The PDK used here is ASAP7 with modified .lib files: the timing, capacitance and power values were changed, while the .lef, .gds and wire RC files are unchanged. All results below are for the modified .lib, and differ from what the original PDK gives.

===== src/rtl/mod_counter_pkg.sv =====
// ============================================================================
// Module   : mod_counter_pkg
// Brief    : Shared mode and state encodings for mod_counter.
// Revision : 1.0 - initial release
// ============================================================================
`default_nettype none

package mod_counter_pkg;

  typedef enum logic [1:0] {
    MODE_WRAP    = 2'd0,
    MODE_SAT     = 2'd1,
    MODE_ONESHOT = 2'd2,
    MODE_RSVD    = 2'd3
  } mode_e;

  localparam logic [0:0] ST_RUN  = 1'b0;
  localparam logic [0:0] ST_DONE = 1'b1;

endpackage

`default_nettype wire


===== src/rtl/mod_counter_tick_divider.sv =====
// ============================================================================
// Module   : tick_divider
// Brief    : Prescaler producing one tick every presc+1 enabled cycles.
// Revision : 1.0 - initial release
// ============================================================================
`default_nettype none

module tick_divider #(
  parameter int PRESC_W = 8
) (
  input  logic               clk,
  input  logic               rst,
  input  logic               en,
  input  logic               sync_clr,
  input  logic [PRESC_W-1:0] presc,
  output logic               tick
);

  logic [PRESC_W-1:0] r_cnt;

  assign tick = en && (r_cnt == presc);

  always_ff @(posedge clk or negedge rst) begin
    if (!rst) begin
      r_cnt <= '0;
    end else if (sync_clr || tick) begin
      r_cnt <= '0;
    end else if (en) begin
      r_cnt <= r_cnt + 1'b1;
    end
  end

endmodule

`default_nettype wire


===== src/rtl/mod_counter.sv =====
// ============================================================================
// Module   : mod_counter
// Brief    : Programmable up/down counter with prescaler, modulo top and
//            WRAP / SAT / ONESHOT terminal modes. Optional compare output is
//            built when MOD_COUNTER_CMP_EN is defined.
// Revision : 1.0 - initial release
// ============================================================================
`default_nettype none

module mod_counter
  import mod_counter_pkg::*;
#(
  parameter int WIDTH   = 32,
  parameter int PRESC_W = 8
) (
  input  logic               clk,
  input  logic               rst,
  input  logic               en,
  input  logic               clear,
  input  logic               load,
  input  logic [WIDTH-1:0]   load_val,
  input  logic               dir,
  input  logic [1:0]         mode,
  input  logic [WIDTH-1:0]   top,
  input  logic [PRESC_W-1:0] presc,
  output logic [WIDTH-1:0]   count,
  output logic               wrap,
  output logic               running
`ifdef MOD_COUNTER_CMP_EN
  ,
  input  logic [WIDTH-1:0]   cmp_val,
  output logic               cmp_match
`endif
);

  logic [0:0]       r_state;
  logic [0:0]       w_state_nxt;
  logic [WIDTH-1:0] r_count;
  logic [WIDTH-1:0] w_count_nxt;
  logic             r_wrap;
  logic             w_wrap_nxt;
  logic             w_tick;
  logic             w_terminal;

  tick_divider #(
    .PRESC_W (PRESC_W)
  ) u_tick_divider (
    .clk      (clk),
    .rst      (rst),
    .en       (en && (r_state == ST_RUN)),
    .sync_clr (clear || load),
    .presc    (presc),
    .tick     (w_tick)
  );

  // Up direction uses >= so a count left above top by load/top change ends next tick.
  assign w_terminal = dir ? (r_count >= top) : (r_count == '0);

  always_comb begin
    w_count_nxt = r_count;
    w_state_nxt = r_state;
    w_wrap_nxt  = 1'b0;
    if (clear) begin
      w_count_nxt = '0;
      w_state_nxt = ST_RUN;
    end else if (load) begin
      w_count_nxt = load_val;
      w_state_nxt = ST_RUN;
    end else if (w_tick) begin
      if (w_terminal) begin
        case (mode_e'(mode))
          MODE_SAT: begin
            w_count_nxt = r_count;
          end
          MODE_ONESHOT: begin
            w_wrap_nxt  = 1'b1;
            w_state_nxt = ST_DONE;
          end
          default: begin
            w_count_nxt = dir ? '0 : top;
            w_wrap_nxt  = 1'b1;
          end
        endcase
      end else begin
        w_count_nxt = dir ? (r_count + 1'b1) : (r_count - 1'b1);
      end
    end
  end

  always_ff @(posedge clk or negedge rst) begin
    if (!rst) begin
      r_count <= '0;
      r_wrap  <= 1'b0;
      r_state <= ST_RUN;
    end else begin
      r_count <= w_count_nxt;
      r_wrap  <= w_wrap_nxt;
      r_state <= w_state_nxt;
    end
  end

  assign count   = r_count;
  assign wrap    = r_wrap;
  assign running = (r_state == ST_RUN);

`ifdef MOD_COUNTER_CMP_EN
  logic r_cmp_match;

  always_ff @(posedge clk or negedge rst) begin
    if (!rst) begin
      r_cmp_match <= 1'b0;
    end else begin
      r_cmp_match <= (w_count_nxt == cmp_val);
    end
  end

  assign cmp_match = r_cmp_match;
`endif

endmodule

`default_nettype wire


===== config.mk =====
export PLATFORM = asap7
export DESIGN_NAME = mod_counter
export DESIGN_NICKNAME = d
export VERILOG_FILES = /design/src/rtl/mod_counter_pkg.sv /design/src/rtl/mod_counter_tick_divider.sv /design/src/rtl/mod_counter.sv
export SDC_FILE = /design/constraint.sdc
export NUM_CORES = 1
export LEC_CHECK = 0
export ABC_AREA = 1
export BC_NLDM_LIB_FILES = /design/modified/asap7sc7p5t_AO_RVT_FF_nldm_211120.lib /design/modified/asap7sc7p5t_INVBUF_RVT_FF_nldm_220122.lib /design/modified/asap7sc7p5t_OA_RVT_FF_nldm_211120.lib /design/modified/asap7sc7p5t_SIMPLE_RVT_FF_nldm_211120.lib /design/modified/asap7sc7p5t_SEQ_RVT_FF_nldm_220123.lib
export BUFFER_PORTS_ARGS = -buffer_cell BUFx2_ASAP7_75t_R
export CORE_UTILIZATION = 60
export CORNER = BC
export CTS_BUF_LIST = BUFx2_ASAP7_75t_R BUFx4_ASAP7_75t_R BUFx8_ASAP7_75t_R
export DETAILED_ROUTE_END_ITERATION = 7
export GPL_TIMING_DRIVEN = 0
export PLACE_DENSITY_LB_ADDON = 0.3
export SETUP_SLACK_MARGIN = 40.0
export SLEW_MARGIN = 15
export SYNTH_ARGS = -nofsm -noshare
export SYNTH_HDL_FRONTEND = slang
export SYNTH_SLANG_ARGS = --single-unit

===== constraint.sdc =====
# times in ps, capacitances in fF
create_clock -name clk -period 535 [get_ports clk]
set_clock_uncertainty 5 [all_clocks]
set_input_delay 107 -clock clk [delete_from_list [all_inputs] [get_ports clk]]
set_output_delay 107 -clock clk [all_outputs]
set_load 5 [all_outputs]

===== asap7_excerpts/config.mk =====
# From asap7/config.mk (excerpt)
# A value set with ?= is a default, which the design's own settings replace.
export DONT_USE_CELLS          = *x1p*_ASAP7* *xp*_ASAP7*
export DONT_USE_CELLS          += SDF* ICG*
export IO_PLACER_H             ?= M4
export IO_PLACER_V             ?= M5
export MIN_ROUTING_LAYER       ?= M2
export MIN_CLK_ROUTING_LAYER   ?= M4
export MAX_ROUTING_LAYER       ?= M7

===== asap7_excerpts/tech.lef =====
# From asap7/lef/asap7_tech_1x_201209.lef (excerpt)
LAYER M2
  TYPE ROUTING ;
  DIRECTION HORIZONTAL ;
  WIDTH 0.018 ;
  PITCH 0.045 0.036 ;
END M2
LAYER M3
  TYPE ROUTING ;
  DIRECTION VERTICAL ;
  PITCH 0.036 ;
  WIDTH 0.018 ;
END M3
LAYER M4
  TYPE ROUTING ;
  DIRECTION HORIZONTAL ;
  PITCH 0.048 ;
  WIDTH 0.024 ;
END M4
LAYER M5
  TYPE ROUTING ;
  DIRECTION VERTICAL ;
  PITCH 0.048 ;
  WIDTH 0.024 ;
END M5
LAYER M6
  TYPE ROUTING ;
  DIRECTION HORIZONTAL ;
  PITCH 0.064 ;
  WIDTH 0.032 ;
END M6
LAYER M7
  TYPE ROUTING ;
  DIRECTION VERTICAL ;
  PITCH 0.064 ;
  WIDTH 0.032 ;
  TYPE ROUTING ;
  DIRECTION VERTICAL ;
END M7
# From asap7/lef/asap7sc7p5t_28_R_1x_220121a.lef (excerpt)
SITE asap7sc7p5t
  CLASS CORE ;
  SIZE 0.054 BY 0.270 ;
END asap7sc7p5t

===== asap7_excerpts/setRC.tcl =====
# From asap7/setRC.tcl (excerpt)
# kohm/um and fF/um, for estimates until the routed wires are extracted.
set_layer_rc -layer M2 -resistance 4.62311E-02 -capacitance 1.84542E-01
set_layer_rc -layer M3 -resistance 3.63251E-02 -capacitance 1.53955E-01
set_layer_rc -layer M4 -resistance 2.03083E-02 -capacitance 1.89434E-01
set_layer_rc -layer M5 -resistance 1.93005E-02 -capacitance 1.71593E-01
set_layer_rc -layer M6 -resistance 1.18619E-02 -capacitance 1.76146E-01
set_layer_rc -layer M7 -resistance 1.25311E-02 -capacitance 1.47030E-01
set_wire_rc -signal -resistance 3.23151E-02 -capacitance 1.73323E-01
set_wire_rc -clock -resistance 5.13971E-02 -capacitance 1.44549E-01

===== asap7_excerpts/modified/cells.lib =====
/* modified .lib: these are not the original PDK's values */
/* Excerpt of the modified library that the flow read. It holds, for a selection of cell families,
   the type with the most total area after synthesis of run 1. Some cells of the worst setup path
   after layout of run 1 are included. Delay tables are given for some arcs of that path, cut to the
   rows and columns near its slews and loads. Where several tables fit an arc's edges, the slowest
   sets its delay; tables that set no delay on this path are left out. Further tables are examples,
   with their first few index points only. Units and nominal conditions, the same in each file, are
   given once. Other cells, attributes and tables are omitted. */
/* /design/modified/asap7sc7p5t_AO_RVT_FF_nldm_211120.lib (modified) */
library (asap7sc7p5t_AO_RVT_FF_nldm_211120) {
  delay_model : table_lookup;
  capacitive_load_unit (1,ff);
  leakage_power_unit : "1pW";
  time_unit : "1ps";
  voltage_unit : "1V";
  nom_voltage : 0.77;
  lu_table_template (delay_template_7x7_x1) {
    variable_1 : input_net_transition;
    variable_2 : total_output_net_capacitance;
  }
  power_lut_template (power_template_7x7_x1) {
    variable_1 : input_transition_time;
    variable_2 : total_output_net_capacitance;
  }
  cell (AOI21x1_ASAP7_75t_R) {
    area : 0.11664;
    leakage_power () {
      value : 50.8993;
    }
    pin (Y) {
      direction : output;
      function : "(!A1 * !B) + (!A2 * !B)";
      max_capacitance : 23.04;
      timing () {
        related_pin : "B";
        timing_sense : negative_unate;
        timing_type : combinational;
        when : "(A1 * !A2)";
        cell_fall (delay_template_7x7_x1) {
          index_1 ("10, 20, 40");
          index_2 ("0.72, 1.44");
          values ( \
            "9.0841, 11.3709", \
            "11.4478, 14.4109", \
            "14.5149, 18.4205" \
          );
        }
      }
      internal_power () {
        related_pin : "B";
        when : "(!A1 * !A2)";
        rise_power (power_template_7x7_x1) {
          index_1 ("5, 10");
          index_2 ("0.36, 0.72, 1.44");
          values ( \
            "0.587888, 0.596543, 0.605539", \
            "0.577995, 0.582796, 0.591267" \
          );
        }
      }
    }
    pin (A1) {
      direction : input;
      capacitance : 1.47535;
    }
    pin (A2) {
      direction : input;
      capacitance : 1.29683;
    }
    pin (B) {
      direction : input;
      capacitance : 1.47753;
    }
  }
}
/* /design/modified/asap7sc7p5t_INVBUF_RVT_FF_nldm_220122.lib (modified) */
library (asap7sc7p5t_INVBUF_RVT_FF_nldm_211120) {
  lu_table_template (delay_template_7x7_x1) {
    variable_1 : input_net_transition;
    variable_2 : total_output_net_capacitance;
  }
  cell (BUFx2_ASAP7_75t_R) {
    area : 0.0729;
    leakage_power () {
      value : 38.2706;
    }
    pin (Y) {
      direction : output;
      function : "A";
      max_capacitance : 92.16;
    }
    pin (A) {
      direction : input;
      capacitance : 0.859793;
    }
  }
  cell (BUFx6f_ASAP7_75t_R) {
    area : 0.1458;
    pin (Y) {
      direction : output;
      function : "A";
      max_capacitance : 184.32;
      timing () {
        related_pin : "A";
        timing_sense : positive_unate;
        timing_type : combinational;
        cell_fall (delay_template_7x7_x1) {
          index_1 ("20, 40");
          index_2 ("11.52, 23.04");
          values ( \
            "26.8256, 33.0813", \
            "32.7995, 39.1902" \
          );
        }
      }
    }
    pin (A) {
      direction : input;
      capacitance : 1.98641;
    }
  }
  cell (INVx1_ASAP7_75t_R) {
    area : 0.04374;
    leakage_power () {
      value : 13.3726;
    }
    pin (Y) {
      direction : output;
      function : "!A";
      max_capacitance : 46.08;
      timing () {
        related_pin : "A";
        timing_sense : negative_unate;
        timing_type : combinational;
        cell_fall (delay_template_7x7_x1) {
          index_1 ("40, 80, 160");
          index_2 ("1.44, 2.88, 5.76");
          values ( \
            "16.0105, 22.994, 33.5174", \
            "20.3257, 29.5458, 43.8211", \
            "25.344, 37.7154, 56.3878" \
          );
        }
      }
    }
    pin (A) {
      direction : input;
      capacitance : 0.827296;
    }
  }
}
/* /design/modified/asap7sc7p5t_OA_RVT_FF_nldm_211120.lib (modified) */
library (asap7sc7p5t_OA_RVT_FF_nldm_211120) {
  lu_table_template (delay_template_7x7_x1) {
    variable_1 : input_net_transition;
    variable_2 : total_output_net_capacitance;
  }
  cell (OA21x2_ASAP7_75t_R) {
    area : 0.10206;
    leakage_power () {
      value : 56.8286;
    }
    pin (Y) {
      direction : output;
      function : "(A1 * B) + (A2 * B)";
      max_capacitance : 92.16;
      timing () {
        related_pin : "A1";
        timing_sense : positive_unate;
        timing_type : combinational;
        cell_rise (delay_template_7x7_x1) {
          index_1 ("5, 10");
          index_2 ("1.44, 2.88, 5.76");
          values ( \
            "30.2978, 35.1999, 43.5969", \
            "33.1288, 38.0321, 46.4225" \
          );
        }
      }
    }
    pin (A1) {
      direction : input;
      capacitance : 0.927536;
    }
    pin (A2) {
      direction : input;
      capacitance : 0.972735;
    }
    pin (B) {
      direction : input;
      capacitance : 0.954481;
    }
  }
}
/* /design/modified/asap7sc7p5t_SIMPLE_RVT_FF_nldm_211120.lib (modified) */
library (asap7sc7p5t_SIMPLE_RVT_FF_nldm_250407) {
  lu_table_template (delay_template_7x7) {
    variable_1 : input_net_transition;
    variable_2 : total_output_net_capacitance;
  }
  power_lut_template (power_template_7x7) {
    variable_1 : input_transition_time;
    variable_2 : total_output_net_capacitance;
  }
  cell (AND2x2_ASAP7_75t_R) {
    area : 0.08748;
    cell_leakage_power : 53.9198;
    leakage_power () {
      value : 53.9198;
    }
    pin (Y) {
      direction : output;
      function : "(A * B)";
      max_capacitance : 92.16;
      internal_power () {
        related_pin : "B";
        rise_power (power_template_7x7) {
          index_1 ("5, 10");
          index_2 ("1.44, 2.88, 5.76");
          values ( \
            "0.612122, 0.632563, 0.652238", \
            "0.602867, 0.620734, 0.642399" \
          );
        }
      }
    }
    pin (A) {
      direction : input;
      capacitance : 0.565527;
    }
    pin (B) {
      direction : input;
      capacitance : 0.577011;
    }
  }
  cell (AND3x1_ASAP7_75t_R) {
    area : 0.08748;
    pin (Y) {
      direction : output;
      function : "(A * B * C)";
      max_capacitance : 46.08;
      timing () {
        related_pin : "A";
        timing_sense : positive_unate;
        timing_type : combinational;
        cell_rise (delay_template_7x7) {
          index_1 ("10, 20");
          index_2 ("0.72, 1.44");
          values ( \
            "20.429, 23.487", \
            "23.419, 26.493" \
          );
        }
      }
    }
    pin (A) {
      direction : input;
      capacitance : 0.653322;
    }
    pin (B) {
      direction : input;
      capacitance : 0.612447;
    }
    pin (C) {
      direction : input;
      capacitance : 0.645417;
    }
  }
  cell (MAJx2_ASAP7_75t_R) {
    area : 0.13122;
    cell_leakage_power : 88.6966;
    leakage_power () {
      value : 88.6966;
    }
    pin (Y) {
      direction : output;
      function : "(A * B) + (A * C) + (B * C)";
      max_capacitance : 92.16;
      timing () {
        related_pin : "A";
        timing_sense : positive_unate;
        timing_type : combinational;
        cell_rise (delay_template_7x7) {
          index_1 ("5, 10, 20");
          index_2 ("1.44, 2.88");
          values ( \
            "25.1187, 29.0049", \
            "27.3018, 31.182", \
            "31.6203, 35.489" \
          );
        }
      }
    }
    pin (A) {
      direction : input;
      capacitance : 0.943927;
    }
    pin (B) {
      direction : input;
      capacitance : 1.7885;
    }
    pin (C) {
      direction : input;
      capacitance : 1.5402;
    }
  }
  cell (NAND2x1_ASAP7_75t_R) {
    area : 0.08748;
    cell_leakage_power : 46.0044;
    leakage_power () {
      value : 46.0044;
    }
    pin (Y) {
      direction : output;
      function : "(!A) + (!B)";
      max_capacitance : 46.08;
      timing () {
        related_pin : "A";
        timing_sense : negative_unate;
        timing_type : combinational;
        cell_fall (delay_template_7x7) {
          index_1 ("10, 20");
          index_2 ("1.44, 2.88, 5.76");
          values ( \
            "13.8444, 18.8705, 28.7401", \
            "16.1433, 21.8801, 32.1326" \
          );
        }
      }
    }
    pin (A) {
      direction : input;
      capacitance : 1.15451;
    }
    pin (B) {
      direction : input;
      capacitance : 1.15619;
    }
  }
  cell (NOR2x1_ASAP7_75t_R) {
    area : 0.08748;
    cell_leakage_power : 30.2761;
    leakage_power () {
      value : 30.2761;
    }
    pin (Y) {
      direction : output;
      function : "(!A * !B)";
      max_capacitance : 46.08;
    }
    pin (A) {
      direction : input;
      capacitance : 1.18749;
    }
    pin (B) {
      direction : input;
      capacitance : 1.20357;
    }
  }
  cell (NOR2x2_ASAP7_75t_R) {
    area : 0.1458;
    pin (Y) {
      direction : output;
      function : "(!A * !B)";
      max_capacitance : 92.16;
      timing () {
        related_pin : "B";
        timing_sense : negative_unate;
        timing_type : combinational;
        cell_rise (delay_template_7x7) {
          index_1 ("10, 20, 40");
          index_2 ("1.44, 2.88, 5.76");
          values ( \
            "11.5197, 14.7524, 20.6423", \
            "14.2566, 18.5387, 25.4716", \
            "17.9291, 23.4801, 32.5556" \
          );
        }
      }
    }
    pin (A) {
      direction : input;
      capacitance : 2.29806;
    }
    pin (B) {
      direction : input;
      capacitance : 2.42697;
    }
  }
  cell (OR2x2_ASAP7_75t_R) {
    area : 0.08748;
    cell_leakage_power : 49.1275;
    leakage_power () {
      value : 49.1275;
    }
    pin (Y) {
      direction : output;
      function : "(A) + (B)";
      max_capacitance : 92.16;
      timing () {
        related_pin : "A";
        timing_sense : positive_unate;
        timing_type : combinational;
        cell_rise (delay_template_7x7) {
          index_1 ("5, 10, 20");
          index_2 ("1.44, 2.88, 5.76");
          values ( \
            "18.8545, 21.9635, 27.4443", \
            "20.9146, 24.0156, 29.5065", \
            "24.7974, 27.8982, 33.3746" \
          );
        }
      }
    }
    pin (A) {
      direction : input;
      capacitance : 0.855437;
    }
    pin (B) {
      direction : input;
      capacitance : 0.852343;
    }
  }
  cell (TIEHIx1_ASAP7_75t_R) {
    area : 0.04374;
    cell_leakage_power : 0.518908;
    leakage_power () {
      value : 0.518908;
    }
    pin (H) {
      direction : output;
      function : "1";
    }
  }
  cell (XOR2x2_ASAP7_75t_R) {
    area : 0.16038;
    cell_leakage_power : 138.794;
    leakage_power () {
      value : 138.794;
    }
    pin (Y) {
      direction : output;
      function : "(A * !B) + (!A * B)";
      max_capacitance : 92.16;
      timing () {
        related_pin : "B";
        timing_sense : non_unate;
        timing_type : combinational;
        cell_rise (delay_template_7x7) {
          index_1 ("40, 80");
          index_2 ("1.44, 2.88, 5.76");
          values ( \
            "58.6782, 63.3531, 71.3465", \
            "70.2344, 74.9156, 82.9243" \
          );
        }
      }
    }
    pin (A) {
      direction : input;
      capacitance : 1.17507;
    }
    pin (B) {
      direction : input;
      capacitance : 1.27645;
    }
  }
}
/* /design/modified/asap7sc7p5t_SEQ_RVT_FF_nldm_220123.lib (modified) */
library (asap7sc7p5t_SEQ_RVT_FF_nldm_220123) {
  lu_table_template (delay_template_7x7) {
    variable_1 : input_net_transition;
    variable_2 : total_output_net_capacitance;
  }
  power_lut_template (passive_power_template_7x1) {
    variable_1 : input_transition_time;
  }
  cell (DFFASRHQNx1_ASAP7_75t_R) {
    area : 0.37908;
    leakage_power () {
      value : 81.9885;
    }
    pin (QN) {
      direction : output;
      function : "IQN";
      max_capacitance : 46.08;
      timing () {
        related_pin : "CLK";
        timing_sense : non_unate;
        timing_type : rising_edge;
        cell_fall (delay_template_7x7) {
          index_1 ("20, 40");
          index_2 ("2.88, 5.76, 11.52");
          values ( \
            "77.6706, 92.3096, 115.919", \
            "83.9598, 98.6106, 122.234" \
          );
        }
      }
    }
    pin (CLK) {
      direction : input;
      capacitance : 0.774854;
      internal_power () {
        when : "(!D * !RESETN * !SETN * !QN)";
        rise_power (passive_power_template_7x1) {
          index_1 ("5, 10, 20");
          values ( \
            "0.58872, 0.580202, 0.571951" \
          );
        }
      }
    }
    pin (D) {
      direction : input;
      capacitance : 0.960081;
    }
    pin (RESETN) {
      direction : input;
      capacitance : 1.23648;
    }
    pin (SETN) {
      direction : input;
      capacitance : 1.79327;
    }
    ff (IQN,IQNN) {
      clear : "!SETN";
      clocked_on : "CLK";
      next_state : "!D";
      preset : "!RESETN";
    }
  }
}

(results with the modified .lib)
Yosys cells after proc, flatten, opt, wreduce, memory -nomap -nowiden

Index checks and enable logic that the tools add are counted.

Output and inout port bits: 34
Latch bits: 0
Bits in registers: 42
Bits in writable memories: 0
Word-level logic and storage cells: 45
Bits in read-only memories: 0
Memories: 0

$lt $le $gt $ge: 1
Bitwise operators: 1
Mux-type cells: 20
Div/mod/pow operators: 0
Shift operators: 0
Multipliers: 0
Reductions and logical operators: 12
Add/sub/neg operators: 3
Equal/unequal tests: 4

Operator list:

| cell                    | count |
|---|---|
| $mux W32                | 7 |
| $add A32 B1 Y32 const B | 1 |
| $ge A32 B32 Y1          | 1 |
| $logic_not A32 Y1       | 1 |
| $sub A32 B1 Y32 const B | 1 |
| $mux W8                 | 2 |
| $mux W1                 | 11 |
| $reduce_bool A3 Y1      | 3 |
| $add A8 B1 Y8 const B   | 1 |
| $eq A8 B8 Y1            | 1 |
| $ne A4 B4 Y1 const B    | 1 |
| $reduce_and A3 Y1       | 1 |
| $eq A2 B1 Y1 const B    | 1 |
| $eq A2 B2 Y1 const B    | 1 |
| $logic_and A1 B1 Y1     | 2 |
| $logic_or A1 B1 Y1      | 2 |
| $reduce_and A2 Y1       | 1 |
| $reduce_bool A2 Y1      | 1 |
| $reduce_or A2 Y1        | 1 |
| $not A1 Y1              | 1 |

Depth between registers and ports, before layout

Gate-level depths: netlist of run 1.

Word-level depth: 7
Depth in mapped cells: 18
Gate-level depth less buffers: 16

Modules after synthesis

From an unflattened synthesis of run 1, not the netlist that was laid out.

Cells, all modules: 890
Area, all modules: 94.785 µm²

By module, submodules not included:

| module       | area an instance (µm²) | cells an instance | seq. area each (µm²) | times used |
|---|---|---|---|---|
| mod_counter  | 83.704                 | 796               | 12.889               | 1 |
| tick_divider | 11.081                 | 94                | 3.033                | 1 |

Worst setup path before layout of run 1

OpenSTA, ideal clock, no wires.

Path type: register -> register
Start: register r_count[9], in the netlist count[9]
End: register r_count[0], in the netlist count[0]
Period minus slack after synthesis: 484.1 ps
Cell stages (with the launch flop): 19
Data arrival time: 456.3 ps
Library setup time: 22.8 ps
Buffers on the path: 2
Setup slack: 50.9 ps
Cell sequence: DFFASRHQNx1 INVx2 AOI22x1 AND2x2 AND2x2 NAND2x2 AOI21x1 INVx1 AOI21x1 INVx2 AOI21x1 INVx1 AOI21x1 INVx1 AND3x1 BUFx5 BUFx6f AOI21x1 INVx2

Word-level cells in the longest chain between the ends: 6

Ends and longest elaborated chain:

| what                                                       | line              | text |
|---|---|---|
| start: declaration                                         | mod_counter.sv:38 | `logic [WIDTH-1:0] r_count;` |
| start signal: assignment                                   | mod_counter.sv:96 | `r_count <= w_count_nxt;` |
| $ge A32 B32 Y1 / $logic_not A32 Y1 (equally long branches) | mod_counter.sv:57 | `assign w_terminal = dir ? (r_count >= top) : (r_count == '0);` |
| $mux W1 (*)                                                | mod_counter.sv:57 |  |
| $mux W32                                                   | mod_counter.sv:70 | `if (w_terminal) begin` |
| $mux W32                                                   | mod_counter.sv:69 | `end else if (w_tick) begin` |
| $mux W32                                                   | mod_counter.sv:66 | `end else if (load) begin` |
| $mux W32                                                   | mod_counter.sv:63 | `if (clear) begin` |

Every way passes the cells marked *; elsewhere a longest branch is shown, timed or not. The select of a mux whose other input is x is not followed.
A chain may end at the register's enable or synchronous reset.

Final worst setup path of run 1

Start: register r_count[18], in the netlist count[18]
End: register r_count[17], in the netlist count[17]

Same word-level chain as after synthesis.

Use of the excerpt's cells after synthesis of run 1

Instances and area:

| cell                          | count | total area (µm²) |
|---|---|---|
| DFFASRHQNx1                   | 42    | 15.921 |
| AOI21x1                       | 126   | 14.697 |
| AND2x2                        | 87    | 7.611 |
| XOR2x2                        | 42    | 6.736 |
| INVx1                         | 141   | 6.167 |
| NOR2x1                        | 66    | 5.774 |
| NOR2x2                        | 32    | 4.666 |
| AND3x1                        | 39    | 3.412 |
| NAND2x1                       | 35    | 3.062 |
| OA21x2                        | 15    | 1.531 |
| OR2x2                         | 16    | 1.400 |
| BUFx2                         | 11    | 0.802 |
| BUFx6f                        | 5     | 0.729 |
| MAJx2                         | 5     | 0.656 |
| TIEHIx1                       | 1     | 0.044 |
| types not in the excerpt (23) | 154   | 17.744 |
| all cells                     | 817   | 90.950 |

Cell delays on the worst setup path of the routed design of run 1

With extracted wires. A load is pins plus wire; the timer also models wire resistance, so a delay can differ from the table's value at that load.

Path type: register -> register
Launch clock arrival: 65.0 ps

Arc by arc:

| cell        | pins    | edges      | input wire delay (ps) | slew at the input (ps) | fanout | output load (fF) | cell delay (ps) |
|---|---|---|---|---|---|---|---|
| DFFASRHQNx1 | CLK->QN | rise->fall | 0.0                   | 34.2                   | 4      | 5.46             | 95.0 |
| XOR2x2      | B->Y    | fall->rise | 0.6                   | 61.6                   | 1      | 0.77             | 62.7 |
| AND2x2      | A->Y    | rise->rise | 0.1                   | 14.1                   | 2      | 2.26             | 20.9 |
| AND3x1      | A->Y    | rise->rise | 0.2                   | 12.9                   | 1      | 1.12             | 23.0 |
| AND2x2      | B->Y    | rise->rise | 0.1                   | 13.5                   | 1      | 2.49             | 22.0 |
| NAND2x1     | A->Y    | rise->fall | 0.4                   | 14.0                   | 1      | 2.10             | 17.0 |
| AOI21x1     | B->Y    | fall->rise | 0.4                   | 24.1                   | 1      | 1.65             | 21.4 |
| INVx2       | A->Y    | rise->fall | 0.1                   | 25.8                   | 1      | 1.37             | 9.1 |
| AOI21x1     | A2->Y   | fall->rise | 0.1                   | 11.0                   | 2      | 2.84             | 20.2 |
| INVx1       | A->Y    | rise->fall | 0.4                   | 41.2                   | 1      | 1.50             | 16.4 |
| AOI21x1     | A2->Y   | fall->rise | 0.1                   | 20.6                   | 2      | 4.08             | 27.9 |
| NOR2x2      | B->Y    | rise->fall | 0.2                   | 48.8                   | 1      | 2.04             | 20.6 |
| BUFx6f      | A->Y    | fall->fall | 0.2                   | 24.0                   | 4      | 13.14            | 28.3 |
| BUFx12f     | A->Y    | fall->fall | 1.6                   | 20.9                   | 10     | 27.60            | 25.3 |
| NOR2x2      | B->Y    | fall->rise | 7.1                   | 33.0                   | 1      | 1.60             | 17.2 |
| AOI21x1     | B->Y    | rise->fall | 0.1                   | 27.6                   | 1      | 0.94             | 13.6 |
| INVx1       | A->Y    | fall->rise | 0.1                   | 21.2                   | 1      | 0.99             | 12.2 |

Data arrival time: 529.6 ps
Data required time: 576.1 ps
Setup slack: 46.5 ps

(results with the modified .lib)
==> results.md, run 1 <==
* Sequential power share at 0.203
* Final hold violations at 0
* #FFs+latches synth at 42
* RSZ-0062 raised after global routing: true
* Reg-to-reg startpoint: count[18]$_DFFE_PN0P_
* Area growth, synth to finish at 20.71%
* DRC errors left at 0
* Largest net degree at the start of global routing at 43
* Global route total overflow at 0
* Mean Syn Cell Area at 0.1113 µm²
* Starting DRC count in detailed routing at 168
* Worst setup SP type: flip-flop
* R2R cell count at 16
* FP Rows at 45
* Hpwl dp at 1798 µm
* RD Place Congestion at 0.5886
* Synth area leader: DFFASRHQNx1
* Starting Density at 0.6107
* Wirelength, routed at between 2000 and 2500 µm
* Status: finished, final reports clean
* Final layout net count at 1111
* Post-Place Cells at 1061
* CP max FO at 10
* Number of buffers created by CTS at 5
* Worst r2r dst: count[17]$_DFFE_PN0P_
* Reg2reg setup slack at roughly 47 ps
* Switching Share at 0.4133
* Clock power frac at 0.101
* Fmax at slightly above 2 GHz
* Period utilization at 0.9131
* Worst rel slew slack at 0.6998
* Die ar. at slightly above 200 µm²
* Critical path type: reg2reg
* Cell mode on critical path: AOI21x1
* IR Drop Worst-Case VDD at around 2500 µV
* Share of the synthesized area in the top cell type at 0.1751
* Worst hold path class: in2async
* Max Cap Viol at 0
* H-tree depth at 2
* Pwr Density at between 8000 and 9000 nW/µm²
* Max incr delay on CP at ~95 ps
* M2 Wirelength at 788 µm
* # diodes at 0
* Sink Count at between 40 and 50
* Setup crit end kind: flip-flop
* Synth Cell Area at 90.95 µm²
* Vias in the first global route at about 7100
* # port buffers at 113
* Final instance count without filler cells at between 1000 and 1500
* Critical Path AT at 530 ps
* Cts hold-fix bufs at 0
* Worst-Margin Slew at 96.07 ps
* Share of layout cells above drive strength 1 at 0.4297
* Minimum clock period at 488.5 ps
* Internal Power at 0.5759 mW
* DR pass1 iterations at 4
* Sequential area share after synthesis at 0.1751
* Via-to-Cell Ratio at 6.904
* Post-route core utilization at 0.7372
* DR top layer: M5
* Synth area leaders: DFFASRHQNx1 (18%), AOI21x1 (16%), AND2x2 (8.4%), XOR2x2 (7.4%), INVx1 (6.8%)
* Crit-path slowest cell: DFFASRHQNx1
* Static leakage at between 30 and 40 nW
* Via Count at 7739
* # IOs at 114
* Yosys cell types at 38
* Routed Antenna Nets at 0
* Synth Warn # at 1
* Crit path required time at 576 ps
* Die W at 14.31 µm
* Clock latency on the worst-skew pair at 66 ps
* Total power draw at 0.9816 mW
* Crit-path cells: XOR2x2, AND2x2, AND3x1, AND2x2, NAND2x1, AOI21x1, INVx2, AOI21x1, INVx1, AOI21x1, NOR2x2, BUFx6f, BUFx12f, NOR2x2, AOI21x1, INVx1
* Clock-pin slew on the worst setup and hold paths at approximately 34 ps
* Tot GR Track Use at 0.1356
* Routed wire per std cell at 2.037 µm
* WHS at 25.71 ps
* CTS tree: done
* Comb power frac at 0.695
* Fin. max-slew vios at 0
* M4 Wirelength at 360 µm
* M3 Routed Length at 1070 µm
* Clk buf depth at 2
* First-pass GRT wire length at ~3600 µm
* Setup TNS at 0 ps
* Gate Count Post-Synth at 817
* Die height at 14.31 µm
* Core ar. at 148.9 µm²
* Finish-stage setup viols at 0
* Clk root buf: BUFx4
* Sw power at between 0.4 and 0.5 mW
[per-stage QoR]
| step | cell area, µm² | setup slack [ps] |
|---|---|---|
| 3_5_place_dp | 103.6 | -7.499 |
| 6_report | 109.8 | 46.51 |
| 2_1_floorplan | 92.74 | 50.90 |
| 5_1_grt | 109.8 | 36.55 |
| 3_3_place_gp | 103.6 | -5.547 |
| 4_1_cts | 108.6 | 45.36 |
[cell usage in the layout (no fill, tap or decap), types with 16 or more instances in the layout]
cell         Yosys  final
AND3x1          39     39
BUFx2           11    124
XOR2x2          42     42
NOR2x2          32     32
XNOR2x2         22     22
INVx2           18     20
INVx1          141    140
OR2x2           16     16
AOI22x1         24     24
BUFx3            4     53
NOR2x1          66     66
AO21x1          48     48
TIEHIx1          1     42
NAND2x1         35     35
DFFASRHQNx1     42     42
AOI21x1        126    126
AND2x2          87     87
[repair_timing]
| action | CTS | global route |
|---|---|---|
| setup endpoints to repair | 29 | 32 |
| setup buffers | 46 | 4 |
| pin swaps | 1 | 2 |
| gates resized for setup | 1 | 4 |
[power by group through the flow]
stage	combinational (mW)	sequential [mW]	clock, mW
4_1_cts	0.672	0.200	0.101
2_1_floorplan	0.534	0.223	0
3_3_place_gp	0.612	0.230	0
3_5_place_dp	0.613	0.230	0
6_report	0.683	0.199	0.0996
5_1_grt	0.702	0.200	0.104
[state kept, by name, summed over array words and instances (netlist names)]
register,count
count,32
r_state,1
wrap,1
u_tick_divider.r_cnt,8
[synthesized netlist by cell type]
master and count:
AOI22x1 24, AO32x1 2, DFFASRHQNx1 42, AND5x1 3
AOI221x1 1, OR2x2 16, XOR2x1 1, NOR2x1 66
BUFx3 4, BUFx12f 3, INVx2 18, XOR2x2 42
AND3x1 39, OAI21x1 1, AND2x2 87, NAND2x2 1
BUFx5 1, AO21x1 48, AOI21x1 126, NOR3x1 2
XNOR2x2 22, FAx1 1, OA22x2 1, BUFx2 11
TIEHIx1 1, OA21x2 15, OR4x1 3, INVx1 141
NOR2x2 32, INVx3 2, AOI211x1 1, MAJx2 5
NAND2x1 35, BUFx6f 5, AND4x1 10, BUFx4f 2
OA211x2 1, NAND3x1 2
[worst max-delay path: cells and delay by family, from the launching register on]
family / cells / cell delay [ps]
xor+xnor: 1 / 63
compound gates: 4 / 83
simple gates: 6 / 121
flops: 1 / 95
buf+inv: 5 / 91
[cells by family (layout without fill, tap and decap cells)]
logic type      Yosys count  in the layout  share of synthesized area
compound gates          220            220                     0.2740
buf+inv                 187            360                     0.1141
xor+xnor                 65             65                     0.1148
simple gates            296            296                     0.3121
fa+ha+maj                 6              6                   0.009458
flops                    42             42                     0.1751
other cells               1             42                  0.0004809
[area by class of cell]
type | instances | area [µm²]
Tie cell | 42 | 1.837
Multi-Input combinational cell | 587 | 64.62
Fill cell | 834 | 39.15
Buffer | 26 | 3.281
Clock inverter | 3 | 0.4811
Timing Repair Buffer | 165 | 13.14
Sequential cell | 42 | 15.92
Inverter | 161 | 7.377
Clock buffer | 5 | 0.5103
Tap cell | 90 | 2.624
[worst max path at each step]
stage	cells past startpoint	startpoint	to
2_1_floorplan	18	count[9]$_DFFE_PN0P_	count[0]$_DFFE_PN0P_
3_3_place_gp	17	dir	count[20]$_DFFE_PN0P_
3_5_place_dp	17	dir	count[20]$_DFFE_PN0P_
4_1_cts	16	count[23]$_DFFE_PN0P_	count[17]$_DFFE_PN0P_
5_1_grt	18	count[15]$_DFFE_PN0P_	count[1]$_DFFE_PN0P_
6_report	16	count[18]$_DFFE_PN0P_	count[17]$_DFFE_PN0P_
[routing by layer]
| layer | track usage | vias up |
|---|---|---|
| M1 | - | 2979 |
| M7 | 0 | - |
| M6 | 0 | 0 |
| M2 | 0.3213 | 4079 |
| M4 | 0.03805 | 89 |
| M3 | 0.2705 | 592 |
| M5 | 0.02750 | 0 |
Note: power is estimated with default switching activity, not from simulation.
==> inputs of run 2 (changes only) <==
--- a/config.mk
+++ b/config.mk
@@ -7,7 +7,7 @@
 export LEC_CHECK = 0
 export ABC_AREA = 1
 export BC_NLDM_LIB_FILES = /design/modified/asap7sc7p5t_AO_RVT_FF_nldm_211120.lib /design/modified/asap7sc7p5t_INVBUF_RVT_FF_nldm_220122.lib /design/modified/asap7sc7p5t_OA_RVT_FF_nldm_211120.lib /design/modified/asap7sc7p5t_SIMPLE_RVT_FF_nldm_211120.lib /design/modified/asap7sc7p5t_SEQ_RVT_FF_nldm_220123.lib
-export BUFFER_PORTS_ARGS = -buffer_cell BUFx2_ASAP7_75t_R
+export BUFFER_PORTS_ARGS = -buffer_cell BUFx3_ASAP7_75t_R
 export CORE_UTILIZATION = 60
 export CORNER = BC
 export CTS_BUF_LIST = BUFx2_ASAP7_75t_R BUFx4_ASAP7_75t_R BUFx8_ASAP7_75t_R
(results with the modified .lib)
==> results.md, run 2 (synthesis gave the netlist of run 1 again) <==
* Worst rel slew slack at 0.4103
* Fin. max-slew vios at 0
* Critical Path Source: count[19]$_DFFE_PN0P_
* IR Drop Worst-Case VDD at 2752 µV
* Period utilization at 0.9158
* Clock-pin slew on the worst setup and hold paths at 33 ps
* Worst-Margin Slew at between 150 and 200 ps
* Fmax at 2.041 GHz
* Die height at approximately 14 µm
* Clock latency on the worst-skew pair at 66 ps
* Clk buf depth at 2
* Final hold violations at 0
* Setup crit end kind: flip-flop
* Routed wire per std cell at 2.033 µm
* Setup TNS at 0 ps
* # IOs at between 100 and 150
* DR pass1 iterations at 3
* Minimum clock period at 489.9 ps
* Max incr delay on CP at 92 ps
* Vias in the first global route at 7081
* Starting Density at 0.6107
* DRC errors left at 0
* Most common cell after layout, fill and taps aside: BUFx3
* FF+latch area at 15.92 µm²
* Final layout net count at between 1000 and 1500
* Most frequent cells in the layout: BUFx3 (158), INVx1 (141), AOI21x1 (126)
* Via-to-Cell Ratio at 6.852
* Pwr Density at 8916 nW/µm²
* Crit path capture: count[17]$_DFFE_PN0P_
* RSZ-0062 raised after global routing: true
* Post-Layout Inst Area at 110.4 µm²
* Via Count at 7626
* H-tree depth at 2
* Largest net degree at the start of global routing at 43
* Die ar. at 204.8 µm²
* Worst r2r dst: count[17]$_DFFE_PN0P_
* R2R cell count at 16
* CTS tree: done
* FP Rows at 45
* First-pass GRT wire length at around 3500 µm
* Layout fillers at about 850
* Share of layout cells above drive strength 1 at 0.4242
* Sink Count at 42
* Area of placed instances at ~110 µm²
* Worst hold path class: in2async
* Cell mode on critical path: AOI21x1
* Reg-to-reg startpoint: count[19]$_DFFE_PN0P_
* Core ar. at 148.9 µm²
* Critical Path AT at around 530 ps
* Max reg flops at 32
* Crit-path cells: XOR2x2, AND2x2, AND3x1, AND2x2, NAND2x1, AOI21x1, INVx2, AOI21x1, INVx1, AOI21x1, NOR2x2, BUFx6f, BUFx12f, NOR2x2, AOI21x1, INVx1
* Worst setup SP type: flip-flop
* # diodes at 0
* Number of buffers created by CTS at 5
* Area growth, synth to finish at 21.34%
* # port buffers at 113
* Status: finished, final reports clean
* Footprint of the multi-input gates at approximately 65 µm²
* Tot GR Track Use at 0.1357
* Finish-stage setup viols at 0
* Static leakage at between 40 and 50 nW
* Die W at 14.31 µm
* WHS at slightly below 50 ps
* Reg2reg setup slack at ~45 ps
* RD Place Congestion at between 0.5 and 0.6
* Crit path required time at 576 ps
* Global route total overflow at 0
* Wirelength, routed at 2263 µm
* Hpwl dp at 1798 µm
* Max Cap Viol at 0
* Critical path type: reg2reg
* Starting DRC count in detailed routing at between 150 and 200
* Routed Antenna Nets at 0
* Clk root buf: BUFx4
* CP max FO at 10
* Crit-path slowest cell: DFFASRHQNx1
run 2: timing repair:
item / 4_1_cts / 5_1_grt
endpoints found under the hold margin: 0 / 0
endpoints found under the setup margin: 31 / 29
pin swaps: 0 / 2
gates resized for setup: 0 / 5
hold buffers: 0 / 0
setup buffers: 41 / 3
run 2: final cells by class:
class	instances	area share
Tie cell	42	0.01665
Inverter	161	0.06685
Clock inverter	3	0.002114
Buffer	26	0.02973
Tap cell	90	0.02378
Multi-Input combinational cell	587	0.5859
Sequential cell	42	0.1443
Clock buffer	5	0.004624
Timing Repair Buffer	157	0.1260
run 2: critical path, delay by kind of cell (launching register included):
family,cells,cell delay (ps)
flip-flops,1,92
AND/OR/NAND/NOR,6,125
XOR/XNOR,1,62
buffers and inverters,5,95
AO/OA/AOI/OAI,4,81
run 2: worst min path at each step:
stage	start	end	slack, ps
6_report	rst	count[8]$_DFFE_PN0P_	48
5_1_grt	rst	count[11]$_DFFE_PN0P_	48
4_1_cts	rst	count[8]$_DFFE_PN0P_	50
3_5_place_dp	u_tick_divider.r_cnt[5]$_DFFE_PN0P_	u_tick_divider.r_cnt[5]$_DFFE_PN0P_	85
3_3_place_gp	u_tick_divider.r_cnt[5]$_DFFE_PN0P_	u_tick_divider.r_cnt[5]$_DFFE_PN0P_	84
2_1_floorplan	rst	count[0]$_DFFE_PN0P_	76
run 2: per-stage QoR:
step	setup WS (ps)	std cells	utilization	total power, mW
after global routing	35.37	1113	0.7410	1.008
final	45.05	1113	0.7410	0.9839
after floorplan	50.90	858	-	0.7566
after detailed placement	2.037	1061	0.7067	0.8561
after CTS	42.34	1110	0.7366	0.9768
after global placement	4.689	1061	0.7067	0.8540
run 2: routing by layer:
layer	GRT usage	part of all wire	wire (µm)
M4	0.04589	0.16	362
M2	0.3158	0.34	760
M3	0.2680	0.47	1073
M6	0	0	0
M5	0.02969	0.029	66
M7	0	0	0
run 2: power by group:
group | internal (mW) | switching, mW
sequential | 0.179 | 0.0197
combinational | 0.370 | 0.320
clock | 0.0329 | 0.0624
total | 0.582 | 0.402
==> inputs of run 3 (changes only) <==
--- a/config.mk
+++ b/config.mk
@@ -8,7 +8,7 @@
 export ABC_AREA = 1
 export BC_NLDM_LIB_FILES = /design/modified/asap7sc7p5t_AO_RVT_FF_nldm_211120.lib /design/modified/asap7sc7p5t_INVBUF_RVT_FF_nldm_220122.lib /design/modified/asap7sc7p5t_OA_RVT_FF_nldm_211120.lib /design/modified/asap7sc7p5t_SIMPLE_RVT_FF_nldm_211120.lib /design/modified/asap7sc7p5t_SEQ_RVT_FF_nldm_220123.lib
 export BUFFER_PORTS_ARGS = -buffer_cell BUFx3_ASAP7_75t_R
-export CORE_UTILIZATION = 60
+export CORE_UTILIZATION = 50
 export CORNER = BC
 export CTS_BUF_LIST = BUFx2_ASAP7_75t_R BUFx4_ASAP7_75t_R BUFx8_ASAP7_75t_R
 export DETAILED_ROUTE_END_ITERATION = 7
(results with the modified .lib)
==> results.md, run 3 (synthesis gave the netlist of run 1 again) <==
* M2 Wirelength at between 800 and 900 µm
* Worst rel slew slack at 0.3498
* Max reg flops at 32
* CTS tree: done
* Cts hold-fix bufs at 0
* Status: finished, final reports clean
* Reg-to-reg startpoint: count[19]$_DFFE_PN0P_
* Fin. max-slew vios at 0
* H-tree depth at 2
* Most common cell after layout, fill and taps aside: BUFx3
* Clock power frac at 0.095
* Static leakage at 41.38 nW
* Final instance count without filler cells at about 1100
* IR Drop Worst-Case VDD at 2397 µV
* Critical Path AT at 527 ps
* Die height at 15.49 µm
* Crit path required time at 577 ps
* Vias in the first global route at between 7000 and 8000
* M3 Routed Length at 1146 µm
* Largest net degree at the start of global routing at 43
* Sink Count at 42
* Via Count at 7793
* # port buffers at 113
* Routed Antenna Nets at 0
* Comb power frac at 0.705
* RD Place Congestion at 0.5814
* Clk buf depth at 2
* Hpwl dp at 1879 µm
* Global route total overflow at 0
* Die ar. at ~240 µm²
* Clk root buf: BUFx4
* DR pass1 iterations at 4
* R2R cell count at 17
* M4 global-route usage at 0.03425
* Minimum clock period at 484.9 ps
* # IOs at 114
* Total power draw at 0.9974 mW
* DRC errors left at 0
* Final hold violations at 0
* Starting Density at 0.5113
* Number of buffers created by CTS at 5
* Finish-stage setup viols at 0
* Gr busiest metal: M2
* Critical path type: reg2reg
* Internal Power at between 0.5 and 0.6 mW
* Switching Share at 0.4089
* Wirelength, routed at ~2400 µm
* Starting DRC count in detailed routing at approximately 130
* Die W at about 15 µm
* M4 Wirelength at around 330 µm
* Post-Place Cells at ~1100
* Worst r2r dst: count[3]$_DFFE_PN0P_
* Period utilization at 0.9063
* Setup TNS at 0 ps
* Worst-Margin Slew at between 200 and 250 ps
* Sequential power share at 0.199
* GR Util M2 at 0.2849
* Fmax at between 2 and 2.5 GHz
* Clock-pin slew on the worst setup and hold paths at 33 ps
* Pwr Density at ~9000 nW/µm²
* FP Rows at 49
* RSZ-0062 raised after global routing: false
* Clock latency on the worst-skew pair at 65 ps
* Max Cap Viol at 0
* Worst setup SP type: flip-flop
* Routed wire per std cell at about 2.1 µm
* Most frequent cells in the layout: BUFx3 (171), INVx1 (141), AOI21x1 (126)
* Grt M3 use at 0.2407
* First-pass GRT wire length at 3687 µm
* Core ar. at 177.9 µm²
* Area of placed instances at 105.5 µm²
* Sw power at 0.4078 mW
* Final layout net count at 1121
* Setup crit end kind: flip-flop
* # diodes at 0
* CP max FO at 5
* Area growth, synth to finish at 23.74%
* Tot GR Track Use at 0.1214
* Worst hold path class: in2async
* Reg2reg setup slack at 50 ps
* Post-Layout Inst Area at 112.5 µm²
* Via-to-Cell Ratio at 6.848
* Share of layout cells above drive strength 1 at 0.4356
[run 3: cell count changes in the layout (fill, tap and decap cells not counted), sizes merged]
| cell | change |
|---|---|
| INV | -1 |
| BUF | +18 |
[run 3: power by group through the flow]
stage               combinational (mW)  sequential (mW)  clock (mW)
finish                           0.703            0.199      0.0951
detailed placement               0.627            0.231           0
global route                     0.722            0.200      0.0994
CTS                              0.686            0.200      0.0953
floorplan                        0.534            0.223           0
global placement                 0.626            0.230           0
[run 3: layer usage]
metal,vias to the layer above,part of all wire
M7,-,0
M5,0,0.036
M6,0,0
M2,4143,0.35
M1,2999,-
M4,97,0.14
M3,554,0.47
[run 3: timing repair]
| item | CTS | global route |
|---|---|---|
| setup buffers | 47 | 12 |
| pin swaps | 0 | 6 |
| gates resized for setup | 0 | 16 |
| gates cloned | 0 | 3 |
| endpoints found under the hold margin | 0 | 0 |
| setup endpoints to repair | 32 | 29 |
[run 3: cell type report]
| cell class | instances | area [µm²] |
|---|---|---|
| inverters | 161 | 7.363 |
| repair buffers | 175 | 15.86 |
| multi-input cells | 587 | 64.85 |
| tie cells | 42 | 1.837 |
| clock inverters | 2 | 0.2041 |
| fillers | 1030 | 65.35 |
| clock buffers | 5 | 0.5103 |
| well taps | 98 | 2.858 |
| flip-flops and latches | 42 | 15.92 |
| plain buffers | 26 | 3.135 |
[run 3: worst max-delay path by stage]
| stage | start | endpoint | depth (start not counted) |
|---|---|---|---|
| 3_5_place_dp | dir | count[20]$_DFFE_PN0P_ | 17 |
| 5_1_grt | count[19]$_DFFE_PN0P_ | count[3]$_DFFE_PN0P_ | 17 |
| 4_1_cts | count[31]$_DFFE_PN0P_ | count[25]$_DFFE_PN0P_ | 16 |
| 2_1_floorplan | count[9]$_DFFE_PN0P_ | count[0]$_DFFE_PN0P_ | 18 |
| 3_3_place_gp | dir | count[31]$_DFFE_PN0P_ | 16 |
| 6_report | count[19]$_DFFE_PN0P_ | count[3]$_DFFE_PN0P_ | 17 |
[run 3: critical path, stage by stage, from the launching register on]
cell,delay (ps)
DFFASRHQNx1,92
XOR2x2,65
AND2x4,18
AND3x1,23
AND2x4,20
NAND2x2,13
AOI21x1,20
INVx2,9
AOI21x1,20
INVx1,15
AOI21x1,24
NOR2x2,24
BUFx6f,26
BUFx6f,22
BUFx6f,25
NOR2x2,15
AOI21x1,15
INVx2,10
[run 3: stage by stage]
step / utilization / setup slack, ps / hold WS, ps
floorplan: - / 50.90 / 76.31
global placement: 0.5930 / 2.484 / 83.80
detailed placement: 0.5930 / -0.5135 / 84.56
CTS: 0.6201 / 40.39 / 53.44
global route: 0.6327 / 36.38 / 45.03
finish: 0.6327 / 50.11 / 44.80
